### config.mk
export PLATFORM = asap7
export DESIGN_NAME = axis_img_streamer
export DESIGN_NICKNAME = d
export VERILOG_FILES = /design/src/rtl/axis_img_streamer_pkg.sv /design/src/rtl/img_word_buffer.sv /design/src/rtl/axis_img_streamer.sv
export SDC_FILE = /design/constraint.sdc
export NUM_CORES = 1
export LEC_CHECK = 0
export BUFFER_PORTS_ARGS = -buffer_cell BUFx3_ASAP7_75t_R
export CAP_MARGIN = 25
export CORE_AREA = 0.5 0.5 34.9 35.1
export CORNER = BC
export CTS_CLUSTER_DIAMETER = 15
export DETAILED_ROUTE_END_ITERATION = 10
export DIE_AREA = 0 0 35.4 35.6
export PLACE_DENSITY = 0.81
export SLEW_MARGIN = 20
export SYNTH_ARGS = -nofsm -noshare
export SYNTH_HDL_FRONTEND = slang
export SYNTH_HIERARCHICAL = 1
export SYNTH_MINIMUM_KEEP_SIZE = 0
export SYNTH_SLANG_ARGS = --single-unit
### constraint.sdc
# times in ps, capacitances in fF
create_clock -name axi_clk -period 377 [get_ports axi_clk]
set_input_delay 56.55 -clock axi_clk [delete_from_list [all_inputs] [get_ports axi_clk]]
set_output_delay 56.55 -clock axi_clk [all_outputs]
set_load 0.5 [all_outputs]
### src/rtl/axis_img_streamer_pkg.sv
// axis_img_streamer_pkg: shared state encoding, counter widths and the clogb2 helper.
package axis_img_streamer_pkg;
  typedef enum logic [1:0] {
    IDLE        = 2'b00,
    SEND        = 2'b01,
    WAIT_RESULT = 2'b10
  } state_t;
  localparam int RESULT_COUNT_W = 16;
  function automatic int clogb2(input int value);
    int n;
    int v;
    n = 0;
    for (v = value; v > 0; v = v >> 1) n++;
    return (n == 0) ? 1 : n;
  endfunction
endpackage

### src/rtl/img_word_buffer.sv
// img_word_buffer: NUMBER_OF_INPUT_WORDS x DATA_WIDTH register array, one write port and one registered read port.
// Ports: axi_clk/axi_reset_n clock and sync active-low reset (read register only);
//        wren/waddr/wdata write port; rden/raddr read request; rdata registered read word.
module img_word_buffer #(
  parameter int DATA_WIDTH = 32,
  parameter int NUMBER_OF_INPUT_WORDS = 32,
  parameter int AW = 5
) (
  input  logic                  axi_clk,
  input  logic                  axi_reset_n,
  input  logic                  wren,
  input  logic [AW-1:0]         waddr,
  input  logic [DATA_WIDTH-1:0] wdata,
  input  logic                  rden,
  input  logic [AW-1:0]         raddr,
  output logic [DATA_WIDTH-1:0] rdata
);
  logic [DATA_WIDTH-1:0] mem [NUMBER_OF_INPUT_WORDS];
  always_ff @(posedge axi_clk)
    if (wren) mem[waddr] <= wdata;
  // A write and a read of the same word in one cycle returns the new word.
  always_ff @(posedge axi_clk)
    if (!axi_reset_n) rdata <= '0;
    else if (rden) rdata <= (wren && waddr == raddr) ? wdata : mem[raddr];
endmodule

### src/rtl/axis_img_streamer.sv
// axis_img_streamer: buffers one image, streams it as one AXI4-Stream packet, then captures one result word.
// Ports: axi_clk, axi_reset_n (sync active-low); ld_wren/ld_addr/ld_data image load (IDLE only);
//        start send request (IDLE only); m_axis_* TX packet; s_axis_* result input;
//        busy, result, result_valid, proto_err, timeout, result_count status.
// Optional: AXIS_IMG_STREAMER_TIMEOUT_EN adds a TIMEOUT_CYCLES limit on the result wait.
module axis_img_streamer
  import axis_img_streamer_pkg::*;
#(
  parameter int DATA_WIDTH = 32,
  parameter int NUMBER_OF_INPUT_WORDS = 32,
  parameter int TIMEOUT_CYCLES = 4096
) (
  input  logic                                         axi_clk,
  input  logic                                         axi_reset_n,
  input  logic                                         ld_wren,
  input  logic [clogb2(NUMBER_OF_INPUT_WORDS-1)-1:0]   ld_addr,
  input  logic [DATA_WIDTH-1:0]                        ld_data,
  input  logic                                         start,
  output logic                                         m_axis_valid,
  output logic [DATA_WIDTH-1:0]                        m_axis_data,
  output logic                                         m_axis_last,
  input  logic                                         m_axis_ready,
  input  logic                                         s_axis_valid,
  input  logic [DATA_WIDTH-1:0]                        s_axis_data,
  input  logic                                         s_axis_last,
  output logic                                         s_axis_ready,
  output logic                                         busy,
  output logic [DATA_WIDTH-1:0]                        result,
  output logic                                         result_valid,
  output logic                                         proto_err,
  output logic                                         timeout,
  output logic [RESULT_COUNT_W-1:0]                    result_count
);
  localparam int AW = clogb2(NUMBER_OF_INPUT_WORDS-1);
  localparam logic [AW-1:0] LAST_IDX = AW'(NUMBER_OF_INPUT_WORDS-1);
  state_t state, state_d;
  logic [AW-1:0] ptr, raddr;
  logic beat, hs, go, wr, rden, expire;
  assign beat = m_axis_valid && m_axis_ready;
  assign hs = s_axis_valid && s_axis_ready;
  assign go = (state == IDLE) && start;
  assign wr = (state == IDLE) && ld_wren;
  assign m_axis_valid = state == SEND;
  assign m_axis_last = m_axis_valid && ptr == LAST_IDX;
  assign s_axis_ready = state == WAIT_RESULT;
  assign busy = state != IDLE;
  // ptr names the word on the bus; the buffer is asked for the next one as soon as
  // the current beat is taken, so ready-high streaming never bubbles.
  assign rden = go || (beat && !m_axis_last);
  assign raddr = go ? '0 : ptr + 1'b1;
  img_word_buffer #(
    .DATA_WIDTH(DATA_WIDTH),
    .NUMBER_OF_INPUT_WORDS(NUMBER_OF_INPUT_WORDS),
    .AW(AW)
  ) u_buf (
    .axi_clk(axi_clk),
    .axi_reset_n(axi_reset_n),
    .wren(wr),
    .waddr(ld_addr),
    .wdata(ld_data),
    .rden(rden),
    .raddr(raddr),
    .rdata(m_axis_data)
  );
`ifdef AXIS_IMG_STREAMER_TIMEOUT_EN
  localparam int TW = clogb2(TIMEOUT_CYCLES-1);
  logic [TW-1:0] tcnt;
  always_ff @(posedge axi_clk)
    if (!axi_reset_n || state != WAIT_RESULT) tcnt <= '0;
    else tcnt <= tcnt + 1'b1;
  assign expire = s_axis_ready && !hs && tcnt == TW'(TIMEOUT_CYCLES-1);
  always_ff @(posedge axi_clk)
    if (!axi_reset_n) timeout <= 1'b0;
    else timeout <= expire;
`else
  assign expire = 1'b0;
  assign timeout = 1'b0;
`endif
  always_comb begin
    state_d = state;
    case (state)
      IDLE:        if (start) state_d = SEND;
      SEND:        if (beat && m_axis_last) state_d = WAIT_RESULT;
      WAIT_RESULT: if (hs || expire) state_d = IDLE;
      default:     state_d = IDLE;
    endcase
  end
  always_ff @(posedge axi_clk) begin
    if (!axi_reset_n) begin
      state <= IDLE;
      ptr <= '0;
      result <= '0;
      result_valid <= 1'b0;
      proto_err <= 1'b0;
      result_count <= '0;
    end else begin
      state <= state_d;
      ptr <= go ? '0 : beat ? ptr + 1'b1 : ptr;
      result_valid <= hs;
      proto_err <= go ? 1'b0 : proto_err | (hs && !s_axis_last);
      if (hs) begin
        result <= s_axis_data;
        result_count <= result_count + 1'b1;
      end
    end
  end
endmodule

==> results of run 1 <==
==> cell families after synthesis <==
logic type | after synthesis
XOR/XNOR | 13
flip-flops | 1113
AO/OA/AOI/OAI | 1889
buffers and inverters | 802
other | 1
AND/OR/NAND/NOR | 1841
==> area by class of cell <==
| cell class | count | area [um2] |
|---|---|---|
| clock buffers | 89 | 23.1 |
| clock inverters | 10 | 0.860 |
| fillers | 5820 | 427 |
| inverters | 264 | 11.7 |
| multi-input cells | 3743 | 352 |
| flip-flops and latches | 1113 | 325 |
| well taps | 321 | 9.36 |
| tie cells | 1 | 0.0437 |
| repair buffers | 398 | 38.6 |
==> state kept, by name, indices dropped and copies added (netlist names) <==
| register | flops |
|---|---|
| proto_err | 1 |
| result_count | 16 |
| u_buf/mem | 1024 |
| state | 2 |
| ptr | 5 |
| result | 32 |
| result_valid | 1 |
| u_buf/rdata | 32 |
==> critical path: stages, from the launching register on <==
cell and delay [ps]:
DFFHQNx1 50, NAND2x1 16, OR2x2 26, AND2x4 31, INVx3 26, AND2x4 34
BUFx6f 32, OA211x2 40, OR4x1 32, OAI22x1 14, OR4x1 16, AOI221x1 11
==> worst max path at each step <==
stage	start	endpoint	cells after the start
2_1_floorplan	ptr[0]	u_buf/rdata[10]	13
3_3_place_gp	start	u_buf/rdata[15]	11
3_5_place_dp	start	u_buf/rdata[14]	12
4_1_cts	state[0]	u_buf/rdata[14]	11
5_1_grt	state[0]	u_buf/rdata[1]	11
6_report	state[0]	u_buf/rdata[20]	11
==> layer usage <==
layer | up-vias | routed length (um)
M5 | 10 | 470
M1 | 18731 | -
M3 | 3656 | 8320
M6 | 0 | 22
M2 | 26874 | 5980
M4 | 345 | 2270
M7 | - | 0
==> placed cells by master (no fill, tap or decap), types with 69 or more instances in the layout <==
cell,instances
AO21x1,1325
DFFHQNx1,1113
NOR2x1,1027
AND2x2,293
OA211x2,274
NAND2x1,264
INVx1,260
BUFx3,246
AO22x1,85
BUFx6f,79
BUFx2,77
OA21x2,76
OR3x1,69
==> metrics by stage <==
| stage | worst slack [ps] | power [mW] | instance area (um2) | hold slack [ps] |
|---|---|---|---|---|
| after floorplan | 40.5 | 10.3 | 727 | 39.5 |
| after global routing | 0.567 | 14.2 | 760 | 1.82 |
| after detailed placement | 8.65 | 10.7 | 731 | 46.3 |
| final | 10.6 | 13.9 | 760 | 7.02 |
| after global placement | 12.8 | 10.6 | 730 | 46.4 |
| after CTS | 22.4 | 13.9 | 760 | 1.59 |
==> Yosys cell counts (all sizes together) (23+ instances only) <==
master | count | share of area (%)
AND2 | 298 | 3.6
AND3 | 35 | 0.42
AO21 | 1325 | 16
AO22 | 85 | 1.5
AO221 | 45 | 0.90
AOI211 | 24 | 0.58
BUF | 538 | 5.6
DFFHQN | 1113 | 45
INV | 264 | 1.6
NAND2 | 265 | 3.2
NOR2 | 1040 | 13
OA21 | 76 | 1.1
OA211 | 274 | 4.4
OAI22 | 23 | 0.46
OR2 | 66 | 0.79
OR3 | 70 | 0.84
OR4 | 49 | 0.69
==> power by group through the flow <==
stage | clock network (mW) | registers (mW) | logic, mW
floorplan | 0 | 7.19 | 3.13
global placement | 0 | 7.26 | 3.37
detailed placement | 0 | 7.27 | 3.40
CTS | 3.29 | 7.14 | 3.44
global route | 3.40 | 7.19 | 3.61
finish | 3.29 | 7.13 | 3.47
==> results.yml, run 1 <==
status:
  outcome: "complete, no violations"
synth:
  syn-num-nets: 5735
  synth_comb_area_leader: "compound AO/OA/AOI/OAI gates"
  syn_inst: 5659
  syn-cell-area_um2: 727
  yosys_most_used_dff: "DFFHQNx1"
  synth-simple-area-share_pct: 22.3
  synthAdderAreaFrac_pct: 0
  ys_ff_latch: 1113
  avgSynthCellArea_um2: 0.129
  yosys_warnings: 33
  synth.yosys.seq_area_share_pct: 44.6
  synth_xor_area_share_pct: 0.293
  synth_compound_area_share_pct: 25.6
  async_flop_share_pct: 0
  netlist-cell-type-count: 39
grt:
  grt_use_total_pct: 15.7
  grt_use_m3_pct: 33.1
  grt_pass1_wl_mm: 25.0
  grtUsagem4_pct: 3.06
  grtUsagem2_pct: 37.4
  grt_pass1_vias: 44006
  grt_max_degree: 72
  grt_busiest_layer: "M2"
  overflow: 0
worst_setup_path:
  endpoint_kind: "flop"
  r2r_start: "state[0]"
  crit_type: "flop to flop"
  worstPathArrival_ps: 440
  startpoint_type: "flop"
  worst_r2r_endpoint: "u_buf/rdata[20]"
  required_ps: 451
  reg2reg_depth: 11
  r2r_slack_ps: 11
  critPathMaxFanout: 46
layout:
  area_growth_pct: 4.44
  stdcell_count: 5939
  antenna_cells: 0
  utilization_pct: 64.0
  final_net_count: 5651
  drive_above_1_share_pct: 22.4
drt:
  vias: 49616
  drtIter0Drc: 1512
  ant_nets: 0
  wl_mm: 17.1
  viasPerCell: 8.35
  drcViolationCount: 0
  drtPass1Iterations: 5
  wl_per_cell_um: 2.87
floorplanning:
  boundaryPins: 163
  core_mm2: 0.00119
  die_h_um: 35.6
  die_area_mm2: 0.00126
  fp-row-count: 128
  start_util_pct: 61.3
  die_x_um: 35.4
clock_network:
  cts.path.max_buffers: 3
  ctsRootBufferMaster: "BUFx8"
  ctsResizeCount: 0
  path_clk_slew_ps: 16
  htreeDepth: 2
  clock_latency_ps: 85
  hold_buffers: 72
  postCtsSetupRepairBufs: 0
  cts_made_buffers: 54
  tritoncts: "built"
  clock_sinks: 1113
hold_path:
  hold_path.class: "input port to flop"
  hold_path_depth: 2
  worstHoldStart: "ld_data[12]"
  worst_hold_path.endpoint: "u_buf/mem[9][12]"
sta:
  setup_violations: 0
  layout_min_cycle_time_ps: 366
  hold_violations: 0
  fin_skew_ps: 10.3
  rsz0062_at_grt: "no"
  setup_tns_ps: 0
  worst_slew_pin_slew_ps: 142
  period_share_pct: 97.2
  max_slew_margin_pct: 55.6
  clock.fmax_mhz: 2730
  slew_violations: 0
place:
  dp.cells: 5768
  gp_congestion: 0.581
  post-dp-hpwl_mm: 10.6
  port_buffers: 161
power:
  clockPowerShare_pct: 23.7
  swShare_pct: 26.9
  p_int_mw: 10.2
  pwr-share-comb_pct: 25.0
  p_per_area_mw_per_mm2: 18300
  leakagePower_nw: 472
  p_seq_share_pct: 51.3
  p_switching_mw: 3.74
  ir_drop_mv: 6.73
job:
  drv_cap: 0
No activity file was read; power rests on OpenSTA's default activity.
==> inputs of run 2 (changes only) <==
--- a/config.mk
+++ b/config.mk
@@ -13,6 +13,7 @@
 export DETAILED_ROUTE_END_ITERATION = 10
 export DIE_AREA = 0 0 35.4 35.6
 export PLACE_DENSITY = 0.81
+export REMOVE_ABC_BUFFERS = 1
 export SLEW_MARGIN = 20
 export SYNTH_ARGS = -nofsm -noshare
 export SYNTH_HDL_FRONTEND = slang
==> run 2 against run 1 <==
  * Cell count grew 0.57%
  * Final area grew 0.43%
  * Worst setup slack lost 1.0 ps
  * Clock power is essentially flat
  * Global-route usage shrank 0.75 points
  * Sequential share of layout area shrank 0.18 points
  * Flip-flop and latch count is the same
  * Total power grew 0.16%
  * Utilization grew 0.28 points
  * First-iteration DRC count shrank 3.0%
==> results.yml, run 2 (same netlist as run 1, synthesis figures left out) <==
layout:
  area_growth_pct: 4.89
  multi_input_area_um2: 352
  layout_commonest_cell: "AO21x1"
  drive_above_1_share_pct: 22.9
  fillerInstances: 5768
  final_net_count: 5684
  antenna_cells: 0
  regArea_um2: 325
  final_cell_mix: "1325 x AO21x1, 1113 x DFFHQNx1, 1027 x NOR2x1, 293 x AND2x2, 282 x BUFx3"
  largest_reg_flops: 1024
  top_regs: "u_buf/mem (1024), result (32), u_buf/rdata (32)"
  largest_register: "u_buf/mem"
grt:
  overflow: 0
  grt_use_total_pct: 15.0
  grt_pass1_wl_mm: 24.3
  grt_pass1_vias: 43399
  grt_max_degree: 84
clock_network:
  clock_latency_ps: 85
  ctsRootBufferMaster: "BUFx8"
  cts_made_buffers: 55
  path_clk_slew_ps: 22
  tritoncts: "built"
  postCtsSetupRepairBufs: 0
  htreeDepth: 2
  clock_sinks: 1113
  cts.path.max_buffers: 3
drt:
  viasPerCell: 8.27
  ant_nets: 0
  wl_m3_mm: 7.78
  wl_m4_mm: 2.15
  drcViolationCount: 0
  wl_m2_mm: 6.07
  drtIter0Drc: 1467
  wl_mm: 16.3
  vias: 49413
  wl_per_cell_um: 2.72
  drtPass1Iterations: 4
floorplanning:
  die_h_um: 35.6
  die_area_mm2: 0.00126
  start_util_pct: 61.3
  fp-row-count: 128
  core_mm2: 0.00119
  die_x_um: 35.4
  boundaryPins: 163
worst_setup_path:
  required_ps: 454
  slowest_delay_ps: 54
  endpoint_kind: "flop"
  crit_chain: "NAND2x1 -> OR2x2 -> AND2x6 -> INVx8 -> BUFx6f -> OA211x2 -> OR3x1 -> AO21x1 -> AO21x1 -> AO221x1 -> OA211x2"
  crit_type: "flop to flop"
  startpoint_type: "flop"
  cp_slowest_cell: "DFFHQNx1"
  path_delay_family: "compound AO/OA/AOI/OAI gates"
  worstPathArrival_ps: 444
  crit_buf_inv: 2
  critPathMaxFanout: 34
sta:
  hold_slack_ps: 4.93
  worst_slew_pin_slew_ps: 174
  slew_violations: 0
  layout_min_cycle_time_ps: 367
  hold_violations: 0
  setup_violations: 0
  rsz0062_at_grt: "no"
  max_slew_margin_pct: 45.6
  clock.fmax_mhz: 2720
  fin_skew_ps: 9.25
  period_share_pct: 97.5
place:
  gp_congestion: 0.585
  post-dp-hpwl_mm: 10.0
  port_buffers: 161
job:
  drv_cap: 0
power:
  ir_drop_mv: 7.27
  total_power_mw: 13.9
  leakagePower_nw: 476
  p_per_area_mw_per_mm2: 18200
status:
  outcome: "complete, no violations"
hold_path:
  hold_path.class: "input port to flop"
run 2: metal layers:
layer / track usage, % / part of all wire (%)
M2: 37.4 / 37
M3: 30.6 / 48
M4: 2.91 / 13
M5: 1.97 / 1.6
M6: 0 / 0.049
M7: 0 / 0
run 2: timing repair:
item,4_1_cts,5_1_grt
gates resized for setup,0,2
hold endpoints to repair,36,1
hold buffers,72,1
endpoints found under the setup margin,0,8
run 2: path summary, 6_finish.rpt:
kind / startpoint / end / slack, ps / cells past startpoint
worst max-delay path: state[1] / u_buf/rdata[7] / 10 / 11
worst max register to register: state[1] / u_buf/rdata[7] / 10 / 11
worst min register to register: u_buf/rdata[16] / u_buf/rdata[16] / 44 / 1
worst min-delay path: ld_data[17] / u_buf/mem[12][17] / 5 / 2
run 2: area by class of cell:
cell class / instances / share of cell area, %
Multi-Input combinational cell: 3743 / 46.1
Sequential cell: 1113 / 42.5
Timing Repair Buffer: 430 / 5.44
Clock buffer: 87 / 3.03
Inverter: 264 / 1.54
Tap cell: 321 / 1.23
Clock inverter: 14 / 0.147
Tie cell: 1 / 0.00573
run 2: metrics by stage:
stage,cell area [um2],worst slack [ps],setup TNS (ps),instances,utilization [%]
floorplan,687,-1037,-31775,5121,-
global placement,733,11.4,0,5797,61.7
detailed placement,733,14.5,0,5797,61.7
CTS,762,13.0,0,5970,64.2
global route,763,1.29,0,5973,64.3
finish,763,9.61,0,5973,64.3
run 2: power breakdown:
part | total [mW] | switching [mW] | internal [mW]
combinational | 3.46 | 1.34 | 2.13
sequential | 7.14 | 0.827 | 6.31
clock | 3.32 | 1.57 | 1.74
total | 13.9 | 3.74 | 10.2
